==> config.mk <==
export PLATFORM = ihp-sg13g2
export DESIGN_NAME = uart_rx_buffered
export DESIGN_NICKNAME = d
export VERILOG_FILES = /design/src/rtl/uart_pkg.sv /design/src/rtl/uart_sync_fifo.sv /design/src/rtl/uart_rx_buffered.sv
export SDC_FILE = /design/constraint.sdc
export NUM_CORES = 1
export LEC_CHECK = 0
export ABC_AREA = 1
export ABC_CLOCK_PERIOD_IN_PS = 2050
export BUFFER_PORTS_ARGS = -buffer_cell sg13g2_buf_2
export CAP_MARGIN = 20
export CORE_UTILIZATION = 25
export CTS_CLUSTER_DIAMETER = 80
export CTS_CLUSTER_SIZE = 7
export DETAILED_ROUTE_END_ITERATION = 8
export PLACE_DENSITY = 0.49
export SYNTH_ARGS = -nofsm -noshare
export SYNTH_HDL_FRONTEND = slang
export SYNTH_SLANG_ARGS = --single-unit
==> constraint.sdc <==
create_clock -name clk -period 2.05 [get_ports clk]
set_clock_uncertainty 0.2 [all_clocks]
set_input_delay 0.1025 -clock clk [delete_from_list [all_inputs] [get_ports clk]]
set_output_delay 0.1025 -clock clk [all_outputs]
set_load 0.05 [all_outputs]
==> src/rtl/uart_pkg.sv <==
// Shared definitions for the buffered UART receiver: FSM state codes,
// data-length and parity encodings.
package uart_pkg;

    localparam logic [2:0] ST_IDLE      = 3'd0;
    localparam logic [2:0] ST_START     = 3'd1;
    localparam logic [2:0] ST_DATA      = 3'd2;
    localparam logic [2:0] ST_PARITY    = 3'd3;
    localparam logic [2:0] ST_STOP      = 3'd4;
    localparam logic [2:0] ST_WAIT_IDLE = 3'd5;

    typedef enum logic [1:0] {
        NB_5 = 2'b00,
        NB_6 = 2'b01,
        NB_7 = 2'b10,
        NB_8 = 2'b11
    } num_bits_e;

    typedef enum logic {
        PAR_EVEN = 1'b0,
        PAR_ODD  = 1'b1
    } parity_e;

    function automatic logic [3:0] num_bits(input logic [1:0] code);
        case (num_bits_e'(code))
            NB_5:    return 4'd5;
            NB_6:    return 4'd6;
            NB_7:    return 4'd7;
            default: return 4'd8;
        endcase
    endfunction

endpackage

==> src/rtl/uart_sync_fifo.sv <==
// Single-clock first-word-fall-through FIFO; a push into a full FIFO is
// accepted only when a pop frees a slot in the same cycle.
module uart_sync_fifo #(
    parameter int WIDTH = 10,
    parameter int DEPTH = 8,
    parameter int CNT_W = $clog2(DEPTH + 1)
) (
    input  logic             clk,
    input  logic             rst,
    input  logic             push,
    input  logic             pop,
    input  logic [WIDTH-1:0] wdata,
    output logic [WIDTH-1:0] rdata,
    output logic             full,
    output logic             empty,
    output logic [CNT_W-1:0] count
);

    localparam int PTR_W = $clog2(DEPTH);

    logic [WIDTH-1:0] mem [DEPTH];
    logic [PTR_W-1:0] wr_ptr;
    logic [PTR_W-1:0] rd_ptr;
    logic             do_push;
    logic             do_pop;

    assign empty   = (count == '0);
    assign full    = (count == CNT_W'(DEPTH));
    assign do_pop  = pop & ~empty;
    assign do_push = push & (~full | do_pop);
    assign rdata   = mem[rd_ptr];

    always_ff @(posedge clk) begin
        if (rst) begin
            wr_ptr <= '0;
            rd_ptr <= '0;
            count  <= '0;
        end else begin
            if (do_push) wr_ptr <= wr_ptr + 1'b1;
            if (do_pop)  rd_ptr <= rd_ptr + 1'b1;
            count <= count + CNT_W'(do_push) - CNT_W'(do_pop);
        end
    end

    always_ff @(posedge clk) begin
        if (do_push) mem[wr_ptr] <= wdata;
    end

endmodule

==> src/rtl/uart_rx_buffered.sv <==
// Oversampling UART receiver with majority-vote sampling, false-start and
// break detection, framing/parity flags and an RX FIFO with valid/ready pop.
module uart_rx_buffered
    import uart_pkg::*;
#(
    parameter int OVS        = 16,
    parameter int FIFO_DEPTH = 8,
    parameter int CNT_W      = $clog2(FIFO_DEPTH + 1)
) (
    input  logic             clk,
    input  logic             rst,
    input  logic             rx_tick,
    input  logic [1:0]       i_num_bit_data,
    input  logic             i_stop_bit,
    input  logic             i_parity_en,
    input  logic             i_parity_type,
    input  logic             i_rx_serial,
    output logic [7:0]       o_data,
    output logic             o_parity_err,
    output logic             o_frame_err,
    output logic             o_valid,
    input  logic             i_ready,
    output logic             o_rx_done,
    output logic             o_break,
    output logic             o_overrun,
    input  logic             i_clr_err,
    output logic [CNT_W-1:0] o_fifo_count
);

    localparam int TCNT_W = $clog2(OVS);
    localparam logic [TCNT_W-1:0] SMP_A     = TCNT_W'(OVS / 2 - 1);
    localparam logic [TCNT_W-1:0] SMP_B     = TCNT_W'(OVS / 2);
    localparam logic [TCNT_W-1:0] SMP_C     = TCNT_W'(OVS / 2 + 1);
    localparam logic [TCNT_W-1:0] TICK_LAST = TCNT_W'(OVS - 1);

    function automatic logic maj3(input logic a, input logic b, input logic c);
        return (a & b) | (a & c) | (b & c);
    endfunction

    logic              rx_sync_p0;
    logic              rx_sync_p1;
    logic [2:0]        state;
    logic [TCNT_W-1:0] tick_cnt;
    logic [2:0]        bit_idx;
    logic              stop_idx;
    logic [3:0]        nbits_q;
    logic              stop2_q;
    logic              par_en_q;
    logic              par_type_q;
    logic [7:0]        data_q;
    logic              par_bit_q;
    logic              frame_err_q;
    logic              smp_a_q;
    logic              smp_b_q;
    logic              done_p1;
    logic              push_p1;
    logic              brk_p1;
    logic              bit_val;
    logic              mid_tick;
    logic              start_det;
    logic              last_data;
    logic              last_stop;
    logic              brk_cond;
    logic              par_err;
    logic              pop;
    logic              fifo_full;
    logic              fifo_empty;
    logic [9:0]        fifo_rdata;

    // Stage p0/p1: two-flop synchroniser on the asynchronous line
    always_ff @(posedge clk) begin
        if (rst) begin
            rx_sync_p0 <= 1'b1;
            rx_sync_p1 <= 1'b1;
        end else begin
            rx_sync_p0 <= i_rx_serial;
            rx_sync_p1 <= rx_sync_p0;
        end
    end

    assign bit_val   = maj3(smp_a_q, smp_b_q, rx_sync_p1);
    assign mid_tick  = rx_tick && (tick_cnt == SMP_C);
    assign start_det = rx_tick && (state == ST_IDLE) && !rx_sync_p1;
    assign last_data = (bit_idx == 3'(nbits_q - 4'd1));
    assign last_stop = !stop2_q || stop_idx;
    assign brk_cond  = (data_q == 8'd0) && !(par_en_q && par_bit_q) && !bit_val;
    assign par_err   = par_en_q && ((^data_q) ^ par_bit_q ^ (parity_e'(par_type_q) == PAR_ODD));

    always_ff @(posedge clk) begin
        if (rst) begin
            state    <= ST_IDLE;
            tick_cnt <= '0;
            bit_idx  <= '0;
            stop_idx <= 1'b0;
            done_p1  <= 1'b0;
            push_p1  <= 1'b0;
            brk_p1   <= 1'b0;
        end else begin
            done_p1 <= 1'b0;
            push_p1 <= 1'b0;
            brk_p1  <= 1'b0;
            if (rx_tick) begin
                tick_cnt <= (tick_cnt == TICK_LAST) ? '0 : tick_cnt + 1'b1;
                case (state)
                    ST_IDLE: begin
                        tick_cnt <= '0;
                        if (!rx_sync_p1) state <= ST_START;
                    end
                    ST_START: begin
                        if (tick_cnt == SMP_C && bit_val) begin
                            state <= ST_IDLE;
                        end else if (tick_cnt == TICK_LAST) begin
                            state    <= ST_DATA;
                            bit_idx  <= '0;
                            stop_idx <= 1'b0;
                        end
                    end
                    ST_DATA: begin
                        if (tick_cnt == TICK_LAST) begin
                            if (last_data) state <= par_en_q ? ST_PARITY : ST_STOP;
                            else           bit_idx <= bit_idx + 1'b1;
                        end
                    end
                    ST_PARITY: begin
                        if (tick_cnt == TICK_LAST) state <= ST_STOP;
                    end
                    ST_STOP: begin
                        // The frame closes at the mid-bit of the last stop bit
                        if (tick_cnt == SMP_C) begin
                            if (!stop_idx && brk_cond) begin
                                state   <= ST_WAIT_IDLE;
                                done_p1 <= 1'b1;
                                brk_p1  <= 1'b1;
                            end else if (last_stop) begin
                                state   <= (frame_err_q || !bit_val) ? ST_WAIT_IDLE : ST_IDLE;
                                done_p1 <= 1'b1;
                                push_p1 <= 1'b1;
                            end
                        end else if (tick_cnt == TICK_LAST) begin
                            stop_idx <= 1'b1;
                        end
                    end
                    ST_WAIT_IDLE: begin
                        tick_cnt <= '0;
                        if (rx_sync_p1) state <= ST_IDLE;
                    end
                    default: state <= ST_IDLE;
                endcase
            end
        end
    end

    always_ff @(posedge clk) begin
        if (start_det) begin
            nbits_q     <= num_bits(i_num_bit_data);
            stop2_q     <= i_stop_bit;
            par_en_q    <= i_parity_en;
            par_type_q  <= i_parity_type;
            data_q      <= '0;
            frame_err_q <= 1'b0;
        end
        if (rx_tick && tick_cnt == SMP_A) smp_a_q <= rx_sync_p1;
        if (rx_tick && tick_cnt == SMP_B) smp_b_q <= rx_sync_p1;
        if (mid_tick) begin
            case (state)
                ST_DATA:   data_q[bit_idx] <= bit_val;
                ST_PARITY: par_bit_q <= bit_val;
                ST_STOP:   if (!bit_val) frame_err_q <= 1'b1;
                default:   ;
            endcase
        end
    end

    assign pop = o_valid & i_ready;

    uart_sync_fifo #(
        .WIDTH (10),
        .DEPTH (FIFO_DEPTH),
        .CNT_W (CNT_W)
    ) u_fifo (
        .clk   (clk),
        .rst   (rst),
        .push  (push_p1),
        .pop   (pop),
        .wdata ({frame_err_q, par_err, data_q}),
        .rdata (fifo_rdata),
        .full  (fifo_full),
        .empty (fifo_empty),
        .count (o_fifo_count)
    );

    assign o_valid   = !fifo_empty;
    assign o_rx_done = done_p1;
    assign {o_frame_err, o_parity_err, o_data} = o_valid ? fifo_rdata : 10'd0;

    // Sticky status: a new event in the same cycle as a clear keeps the flag set
    always_ff @(posedge clk) begin
        if (rst) begin
            o_break   <= 1'b0;
            o_overrun <= 1'b0;
        end else begin
            if (brk_p1)         o_break <= 1'b1;
            else if (i_clr_err) o_break <= 1'b0;
            if (push_p1 && fifo_full && !pop) o_overrun <= 1'b1;
            else if (i_clr_err)               o_overrun <= 1'b0;
        end
    end

endmodule
==> results.yml, run 1 <==
status:
  status: "finished, violations left"
  failing_checks: "fanout limit"
floorplanning:
  tapcell.inserted: 0
  top_level_ports: 29
  fp.dieH_um: 252
  std_cell_rows: 56
  die_w_um: 252
  initial_utilization_pct: 25.7
  dieArea_sq_um: 63400
  core_area_sq_um: 45700
detailed_routing:
  routed-wl-metal3_mm: 10.2
  detail_route.drc_violations: 0
  post_drt_wl_per_cell_um: 21.9
  vias: 5255
  drt-metal2-wl_mm: 10.9
  antenna_left: 0
  totalWireLength_mm: 21.4
  drtPass1Iterations: 4
  routed_via_density: 5.37
  metal4WireLength_um: 390
  detailedRoute.firstIterationViolations: 183
timing:
  setup_viol_count_final: 0
  final.setup.worst_slack_ns: 0.193
  fanout_violations: 1
  tightestPinTransition_ns: 0.299
  timing.final.crit_period_ns: 1.86
  whs_ns: 0.0641
  totalNegativeSetupSlack_ns: 0
  worst_slew_margin_rel_pct: 88.1
  hold_viol: 0
  max_freq_mhz: 538
  finalCritPeriodShare_pct: 90.6
  rsz0062_at_grt: "false"
  finalMaxSlewViolations: 0
layout:
  nFillCells: 3054
  layout.nets: 990
  final_design_area_no_fill_sq_um: 14600
  area_delta_synth_final_pct: 24.4
  final_core_util_pct: 31.9
  n_antenna_cell: 0
  final_cells: 978
  layout-drive-gt1-share_pct: 12.1
placed_design:
  place_area_sq_um: 12900
  dpl.cell_count: 915
  dp_worst_setup_slack_ns: 0.416
  hpwl_mm: 16.3
  place_congestion: 0.471
  port_buffers: 28
global_routing:
  grt_first_pass_wirelength_mm: 34.1
  grt_start_max_net_pins: 17
  grt_antenna_before_repair: 0
  grt_pass1_vias: 5529
  grt_util_all_layers_pct: 4.66
  globalRouteOverflowTotal: 0
hold_path:
  worst_hold_startpoint: "rx_sync_p0"
  timing.hold.worst.class: "reg2reg"
  hold_path_end: "rx_sync_p1"
  hold_path_depth: 1
clock_network:
  worstSkewPairLatency_ns: 0.37
  clkSlewWorstSetupHoldPaths_ns: 0.02
  tritoncts: "done"
  clock_tree.root_cell: "sg13g2_buf_8"
  htree_num_levels: 5
  cts_buffer_count: 49
  cts_buffer_depth: 3
  cts.sink_count: 129
setup_path:
  end_kind: "output pin"
  crit_path_max_incr_delay_ns: 0.18
  worst_r2r_path_depth: 7
  startpoint_type: "register"
  timing.setup.critical_path_class: "reg2out"
  setup_slack_of_the_most_critical_reg_to_reg_path_ns: 0.41
  critical-path-top-cell-by-count: "sg13g2_buf_2"
  path_max_fanout: 8
  path_buf_inv: 5
  rr_endpoint: "u_fifo.mem[5][5]"
  worst_path_arrival_ns: 1.55
  critPathTopFamily: "buffers and inverters"
  path_cells: "inv_1 -> buf_2 -> buf_1 -> buf_2 -> a21oi_1 -> a22oi_1 -> a21oi_1 -> buf_2"
  crit_path_top_delay_cell: "sg13g2_buf_1"
  critPathRequiredTime_ns: 1.75
  regToRegStartpoint: "u_fifo.count[1]"
pwr:
  p_sw_mw: 1.74
  seqPwrFrac_pct: 46.2
  switching_share_pct: 21.7
  power.internal_mw: 6.26
  p_comb_share_pct: 13.3
  irDropWorstVdd_mv: 11.2
  power_leakage_nw: 2010
  power.total_mw: 8.00
  power_density_nw_per_um2: 548
  share_clk_of_total_power_pct: 40.6
logic_synthesis:
  synth.yosys.seq_area_share_pct: 53.8
  ys_dominant_reg_cell: "sg13g2_dfrbpq_1"
  syn_inst: 747
  synth.lib_cells_used.distinct: 31
  number_of_storage_elements_in_the_synthesis_netlist: 129
  syn_avg_cell_area_sq_um: 15.7
  syn_area_sq_um: 11700
  yosys_warnings: 1
job:
  cap_viol_max_count: 0
## timing repair
action / 4_1_cts / 5_1_grt
hold buffers: 13 / 0
setup buffers: 0 / 0
resized for setup: 0 / 3
endpoints found under the setup margin: 0 / 4
hold endpoints to repair: 45 / 0
## cell usage after synthesis, types with 11 or more instances
| library cell | number | area (sq um) |
|---|---|---|
| sg13g2_xnor2_1 | 14 | 203 |
| sg13g2_o21ai_1 | 133 | 1210 |
| sg13g2_dfrbpq_1 | 129 | 6320 |
| sg13g2_nand2b_1 | 17 | 154 |
| sg13g2_buf_2 | 16 | 145 |
| sg13g2_a21oi_1 | 63 | 572 |
| sg13g2_nand3_1 | 29 | 263 |
| sg13g2_nor2_1 | 52 | 377 |
| sg13g2_nor3_1 | 16 | 145 |
| sg13g2_inv_1 | 65 | 354 |
| sg13g2_mux2_1 | 11 | 200 |
| sg13g2_buf_1 | 15 | 109 |
| sg13g2_nand2_1 | 120 | 871 |
## how the worst max path moves through the flow
stage,from,end,slack (ns),depth (start not counted)
after floorplan,u_fifo.count[1],o_data[0],0.51,5
after global placement,u_fifo.count[1],u_fifo.mem[5][8],0.41,7
after detailed placement,u_fifo.count[1],u_fifo.mem[5][8],0.42,7
after CTS,register,o_parity_err,0.09,7
after global routing,register,o_data[3],0.02,8
final,register,o_data[1],0.19,8
## flip-flops by register name (all words and copies together) (netlist names), 3 cells and up, named ones only
name / count
u_fifo.count: 4
bit_idx: 3
tick_cnt: 4
nbits_q: 3
state: 3
u_fifo.wr_ptr: 3
u_fifo.mem: 80
data_q: 8
u_fifo.rd_ptr: 3
## power groups by stage
stage	clock, mW	combinational (mW)	sequential [mW]
final	3.25	1.06	3.69
after global routing	3.43	1.21	3.71
after CTS	3.30	1.07	3.70
after detailed placement	0	1.05	3.72
after global placement	0	1.04	3.72
after floorplan	0	0.793	3.73
## kinds of logic (layout without fill, tap and decap cells)
family          count (synthesis)  count (layout)  share of synthesized area, %
other cells                     1             129                        0.0618
buf+inv                       114             217                          7.52
mux                            11              11                          1.70
flops                         129             129                          53.8
simple gates                  266             266                          18.4
xor+xnor                       17              17                          2.10
compound gates                209             209                          16.4
## cell type report
class | instances | area [sq um] | area share (%)
timing repair buffer | 92 | 853 | 5.84
inverter | 75 | 455 | 3.12
multi-input combinational | 503 | 4530 | 31.0
clock buffer | 49 | 1500 | 10.3
tie | 129 | 936 | 6.41
clock inverter | 1 | 5.44 | 0.0373
sequential | 129 | 6320 | 43.3
## layer usage
layer / track usage [%] / share of wire (%)
Metal5: 0 / 0
Metal4: 0.123 / 1.8
Metal3: 8.45 / 47
Metal2: 10.2 / 51
## layout by cell type (no fill, tap or decap)
master,Yosys,routed
sg13g2_dlygate4sd3_1,0,13
sg13g2_mux2_1,11,11
sg13g2_nor2b_1,8,8
sg13g2_buf_8,3,33
sg13g2_nor4_1,2,2
sg13g2_buf_16,1,16
sg13g2_nand3_1,29,29
sg13g2_nand2b_1,17,17
sg13g2_o21ai_1,133,133
sg13g2_xnor2_1,14,14
sg13g2_nand2_1,120,120
sg13g2_nor2_2,10,10
sg13g2_buf_1,15,42
sg13g2_a22oi_1,10,10
sg13g2_a21o_1,1,1
sg13g2_tiehi,1,129
sg13g2_inv_4,2,2
sg13g2_xor2_1,3,3
sg13g2_nand2_2,8,8
sg13g2_nand4_1,1,1
sg13g2_nor3_2,2,2
sg13g2_buf_2,16,37
sg13g2_and3_1,1,1
sg13g2_nor3_1,16,16
sg13g2_a21oi_2,2,2
sg13g2_inv_1,65,66
sg13g2_a21oi_1,63,63
sg13g2_inv_8,2,2
sg13g2_inv_2,6,6
sg13g2_nor2_1,52,52
sg13g2_dfrbpq_1,129,129
Power figures use the tool's default switching activity.
==> run 2, diff against run 1 <==
- CELL_PAD_IN_SITES_DETAIL_PLACEMENT: default -> 1
- CELL_PAD_IN_SITES_GLOBAL_PLACEMENT: default -> 2
- PLACE_DENSITY: 0.49 -> 0.63
==> run 2 against run 1 <==
Net effect:
- the flow still finishes with violations (fanout limit)
- sequential power hardly changed
- critical path depth is 1 lower
- setup slack better by 0.024 ns
- cell count stayed put
- global-route usage is 0.45 points higher
- first-iteration DRC count is 11% lower
- fmax is 1.3% higher
- hold slack better by 0.0066 ns
==> results.yml, run 2 (synthesized netlist as in run 1, its figures left out) <==
global_routing:
  grt_util_all_layers_pct: 5.11
  globalRouteOverflowTotal: 0
  grt_start_max_net_pins: 17
  metal2_usage_pct: 11.7
  grt_first_pass_wirelength_mm: 37.1
  gr-usage-metal4_pct: 0
  groute.layer.metal3.usage_pct: 8.98
  grt_antenna_before_repair: 0
  grt_pass1_vias: 5824
  grt-busiest-layer: "Metal2"
clock_network:
  cts_buffer_count: 49
  clkSlewWorstSetupHoldPaths_ns: 0.02
  htree_num_levels: 5
  tritoncts: "done"
  clock_tree.root_cell: "sg13g2_buf_8"
  cts_buffer_depth: 3
  worstSkewPairLatency_ns: 0.37
  cts.sink_count: 129
  post-cts-setup-buffers: 0
detailed_routing:
  post_drt_wl_per_cell_um: 23.7
  totalWireLength_mm: 23.2
  routed_via_density: 5.33
  antenna_left: 0
  detail_route.drc_violations: 0
  detailedRoute.firstIterationViolations: 162
  vias: 5212
  drtPass1Iterations: 4
timing:
  whs_ns: 0.0707
  rsz0062_at_grt: "false"
  totalNegativeSetupSlack_ns: 0
  fanout_violations: 1
  timing.final.crit_period_ns: 1.83
  finalCritPeriodShare_pct: 89.4
  hold_viol: 0
  tightestPinTransition_ns: 0.320
  worst_slew_margin_rel_pct: 87.2
  setup_viol_count_final: 0
  max_freq_mhz: 545
  finalMaxSlewViolations: 0
  final.setup.worst_slack_ns: 0.217
layout:
  layout_common_cells: "133 x sg13g2_o21ai_1, 129 x sg13g2_dfrbpq_1, 129 x sg13g2_tiehi, 120 x sg13g2_nand2_1, 65 x sg13g2_inv_1"
  area_delta_synth_final_pct: 24.5
  nFillCells: 3310
  largest_register: "u_fifo.mem"
  final_common_cell: "sg13g2_o21ai_1"
  layout.nets: 990
  largestRegisters: "u_fifo.mem x80, data_q x8"
  largest_register_ffs: 80
  n_antenna_cell: 0
  layout-drive-gt1-share_pct: 11.8
  final_core_util_pct: 32.0
floorplanning:
  std_cell_rows: 56
  tapcell.inserted: 0
  dieArea_sq_um: 63400
  die_w_um: 252
  initial_utilization_pct: 25.7
  top_level_ports: 29
  core_area_sq_um: 45700
  fp.dieH_um: 252
pwr:
  irDropWorstVdd_mv: 9.34
  power_density_nw_per_um2: 551
  power_leakage_nw: 1930
  power.total_mw: 8.05
placed_design:
  dp_worst_setup_slack_ns: 0.364
  hpwl_mm: 17.5
  port_buffers: 28
  place_congestion: 0.468
setup_path:
  startpoint_type: "register"
  worst_path_arrival_ns: 1.53
  path_max_fanout: 8
  setup_slack_of_the_most_critical_reg_to_reg_path_ns: 0.35
  worst_r2r_path_depth: 7
  timing.setup.critical_path_class: "reg2out"
  end_kind: "output pin"
  regToRegStartpoint: "u_fifo.count[1]"
  critPathRequiredTime_ns: 1.75
  endpoint: "o_data[5]"
  rr_endpoint: "u_fifo.mem[1][4]"
job:
  cap_viol_max_count: 0
status:
  status: "finished, violations left"
  failing_checks: "fanout limit"
hold_path:
  timing.hold.worst.class: "reg2reg"
run 2: cell count changes in the layout (fill, tap and decap cells not counted):
cell / previous run / this run
sg13g2_buf_2: 37 / 31
sg13g2_buf_1: 42 / 46
sg13g2_buf_4: 0 / 1
sg13g2_buf_8: 33 / 34
sg13g2_inv_1: 66 / 65
sg13g2_inv_2: 6 / 7
run 2: final cells by class:
class                   count  area (sq um)  area share (%)
flip-flops and latches    129          6320            43.2
clock inverters             1          5.44          0.0372
tie cells                 129           936            6.40
repair buffers             92           865            5.92
multi-input cells         503          4530            31.0
clock buffers              49          1500            10.3
inverters                  75           457            3.13
run 2: how the worst min path moves through the flow:
stage / from / end / slack (ns) / cells after the start
6_report: rx_sync_p0 / rx_sync_p1 / 0.07 / 1
5_1_grt: i_parity_type / par_type_q / 0.08 / 4
4_1_cts: i_parity_type / par_type_q / 0.05 / 4
3_5_place_dp: rx_sync_p0 / rx_sync_p1 / 0.06 / 1
3_3_place_gp: rx_sync_p0 / rx_sync_p1 / 0.06 / 1
2_1_floorplan: i_num_bit_data[0] / nbits_q[0] / -0.02 / 1
run 2: per-layer routing:
metal   vias to the layer above  part of all wire [%]  wire, um
Metal5                        -                     0         0
Metal1                     2908                     -         -
Metal3                       19                    47     10900
Metal4                        0                  0.50       116
Metal2                     2285                    52     12200
run 2: per-stage QoR:
stage	cells	instance area, sq um
global route	978	14600
global placement	915	12900
detailed placement	915	12900
finish	978	14600
floorplan	875	12700
CTS	978	14600
run 2: power breakdown:
group / internal, mW / switching (mW)
Sequential: 3.59 / 0.103
Combinational: 0.367 / 0.728
Clock: 2.31 / 0.950
Total: 6.27 / 1.78
run 2: critical path: stages (launching register included):
cell             delay [ns]
sg13g2_dfrbpq_1        0.26
sg13g2_buf_1           0.19
sg13g2_buf_2           0.17
sg13g2_nor2_1          0.06
sg13g2_o21ai_1         0.14
sg13g2_o21ai_1         0.09
sg13g2_a21oi_1         0.08
sg13g2_buf_2           0.17
run 2: repair_timing:
item,4_1_cts,5_1_grt
hold buffers,13,0
resized for setup,0,3
setup endpoints to repair,0,8
hold endpoints to repair,43,0
==> run 3, diff against run 2 <==
- SYNTH_HIERARCHICAL: default -> 1
==> run 3 against run 2 <==
Net effect:
- sequential power about the same
- highest routed layer unchanged
- setup slack got worse by 0.081 ns
- cell count up 6.5%
- fmax is 4.2% lower
- the flow still finishes with violations (fanout limit)
==> results.yml, run 3 <==
clock_network:
  cts_buffer_depth: 3
  clock_tree.root_cell: "sg13g2_buf_8"
  tritoncts: "done"
  cts_buffer_count: 49
  worstSkewPairLatency_ns: 0.37
  cts.sink_count: 129
  htree_num_levels: 5
  clkSlewWorstSetupHoldPaths_ns: 0.02
setup_path:
  crit_path_top_delay_cell: "sg13g2_dfrbpq_2"
  startpoint_type: "register"
  path_max_fanout: 7
  worst_path_arrival_ns: 1.61
  timing.setup.critical_path_class: "reg2out"
  setup_slack_of_the_most_critical_reg_to_reg_path_ns: 0.21
  path_cells: "buf_1 -> buf_1 -> nand2_1 -> o21ai_1 -> a21oi_1 -> a22oi_1 -> nor2b_1 -> buf_4"
  end_kind: "output pin"
  worst_r2r_path_depth: 13
  critPathTopFamily: "buffers and inverters"
  rr_endpoint: "u_fifo/mem[4][1]"
  path_buf_inv: 3
  critical-path-top-cell-by-count: "sg13g2_buf_1"
  regToRegStartpoint: "u_fifo/count[2]"
  critPathRequiredTime_ns: 1.75
  crit_path_max_incr_delay_ns: 0.24
global_routing:
  metal2_usage_pct: 12.8
  grt_first_pass_wirelength_mm: 37.5
  grt-busiest-layer: "Metal2"
  grt_pass1_vias: 5840
  grt_start_max_net_pins: 17
  grt_util_all_layers_pct: 5.05
  groute.layer.metal3.usage_pct: 7.90
  grt_antenna_before_repair: 0
  gr-usage-metal4_pct: 0.0405
  globalRouteOverflowTotal: 0
floorplanning:
  initial_utilization_pct: 25.3
  fp.dieH_um: 253
  dieArea_sq_um: 64100
  top_level_ports: 29
  die_w_um: 253
  std_cell_rows: 57
  tapcell.inserted: 0
  core_area_sq_um: 47000
layout:
  area_delta_synth_final_pct: 27.0
  layout.nets: 1054
  largestRegisters: "u_fifo/mem x80, data_q x8"
  layout_common_cells: "129 x sg13g2_tiehi, 128 x sg13g2_dfrbpq_1, 115 x sg13g2_nand2_1, 108 x sg13g2_o21ai_1, 95 x sg13g2_inv_1"
  final_core_util_pct: 32.2
  final_design_area_no_fill_sq_um: 15100
  final_common_cell: "sg13g2_tiehi"
  nFillCells: 3436
  layout-drive-gt1-share_pct: 13.1
  largest_register_ffs: 80
  largest_register: "u_fifo/mem"
  final_cells: 1042
  n_antenna_cell: 0
detailed_routing:
  totalWireLength_mm: 23.8
  antenna_left: 0
  detailedRoute.firstIterationViolations: 193
  detail_route.drc_violations: 0
  vias: 5422
  post_drt_wl_per_cell_um: 22.9
  routed_via_density: 5.20
  drtPass1Iterations: 4
status:
  failing_checks: "fanout limit"
  status: "finished, violations left"
pwr:
  switching_share_pct: 23.2
  power_density_nw_per_um2: 551
  share_clk_of_total_power_pct: 39.2
  power.internal_mw: 6.39
  p_comb_share_pct: 16.7
  seqPwrFrac_pct: 44.1
  power.total_mw: 8.32
  p_sw_mw: 1.93
  irDropWorstVdd_mv: 21.1
  power_leakage_nw: 1970
timing:
  worst_slew_margin_rel_pct: 87.0
  totalNegativeSetupSlack_ns: 0
  hold_viol: 0
  fanout_violations: 1
  finalMaxSlewViolations: 0
  timing.final.crit_period_ns: 1.91
  rsz0062_at_grt: "true"
  tightestPinTransition_ns: 0.326
  max_freq_mhz: 522
  setup_viol_count_final: 0
  finalCritPeriodShare_pct: 93.4
logic_synthesis:
  syn_avg_cell_area_sq_um: 15.1
  syn_area_sq_um: 11900
  synth.cells.most_frequent: "129 x sg13g2_dfrbpq_1, 115 x sg13g2_nand2_1, 108 x sg13g2_o21ai_1"
  yosys_warnings: 4
  synth.area.top_cells: "sg13g2_dfrbpq_1 53%, sg13g2_o21ai_1 8.2%, sg13g2_nand2_1 7.0%"
  number_of_storage_elements_in_the_synthesis_netlist: 129
  synth_top_area_cell: "sg13g2_dfrbpq_1"
  synth.yosys.seq_area_share_pct: 53.1
  ys_dominant_reg_cell: "sg13g2_dfrbpq_1"
  synth.lib_cells_used.distinct: 31
  synth_top_area_share_pct: 53.1
  syn_inst: 786
  yosysMostFrequentCell: "sg13g2_dfrbpq_1"
placed_design:
  dpl.cell_count: 975
  port_buffers: 28
  place_area_sq_um: 13300
  place_congestion: 0.462
  hpwl_mm: 18.3
hold_path:
  hold_path_depth: 5
  worst_hold_startpoint: "i_ready"
  hold_path_end: "o_overrun"
  timing.hold.worst.class: "in2reg"
job:
  cap_viol_max_count: 0
run 3: kinds of logic after synthesis:
logic type / Yosys count / synth area share (%)
AOI/OAI and AO/OA: 205 / 16.0
other: 2 / 0.122
xor gates and xnor gates: 15 / 1.83
DFF: 129 / 53.1
and+or+nand+nor: 295 / 20.9
buffers and inverters: 140 / 8.03
run 3: final cells by class:
cell class	instances	area (sq um)	area share (%)
inverter	103	591	3.91
clock buffer	49	1500	9.95
timing repair buffer	116	1140	7.55
sequential	129	6320	41.8
clock inverter	1	5.44	0.0360
multi-input combinational	515	4620	30.5
tie	129	936	6.19
run 3: metrics by stage:
step	hold slack (ns)	setup WS, ns
after floorplan	-0.0164	0.287
after global placement	0.0617	0.219
after detailed placement	0.0639	0.163
after CTS	0.00898	0.00201
after global routing	0.0441	-0.0137
final	0.0356	0.135
run 3: power groups by stage:
stage / Sequential (mW) / Combinational (mW) / Clock [mW]
after floorplan: 3.70 / 1.02 / 0
final: 3.67 / 1.39 / 3.26
after global routing: 3.69 / 1.57 / 3.46
after global placement: 3.70 / 1.38 / 0
after CTS: 3.67 / 1.41 / 3.33
after detailed placement: 3.70 / 1.38 / 0
run 3: repair_timing:
action,CTS,global route
pin swaps,0,5
gates resized for setup,2,9
endpoints found under the hold margin,37,0
setup buffers,0,4
hold buffers,13,0
endpoints found under the setup margin,4,25
run 3: layer usage:
layer / part of all wire (%) / wire [um]
Metal5: 0 / 0
Metal4: 0.85 / 202
Metal3: 43 / 10100
Metal2: 57 / 13500
run 3: worst max-delay path by stage:
stage                     depth (start not counted)            start          endpoint  slack, ns
after floorplan                                  13  u_fifo/count[2]  u_fifo/mem[4][8]       0.29
after global placement                           13  u_fifo/count[2]  u_fifo/mem[2][3]       0.22
after detailed placement                         13  u_fifo/count[2]  u_fifo/mem[0][1]       0.16
after CTS                                         8         register         o_data[6]      0.002
after global routing                             13  u_fifo/count[2]  u_fifo/mem[7][1]      -0.01
final                                             8         register       o_frame_err       0.14
run 3: worst register-to-register path, delay by kind of cell (launching register included):
kind	cells	stage delay, ns
buffers and inverters	4	0.38
and+or+nand+nor	8	0.84
DFF	1	0.25
AOI/OAI and AO/OA	1	0.05
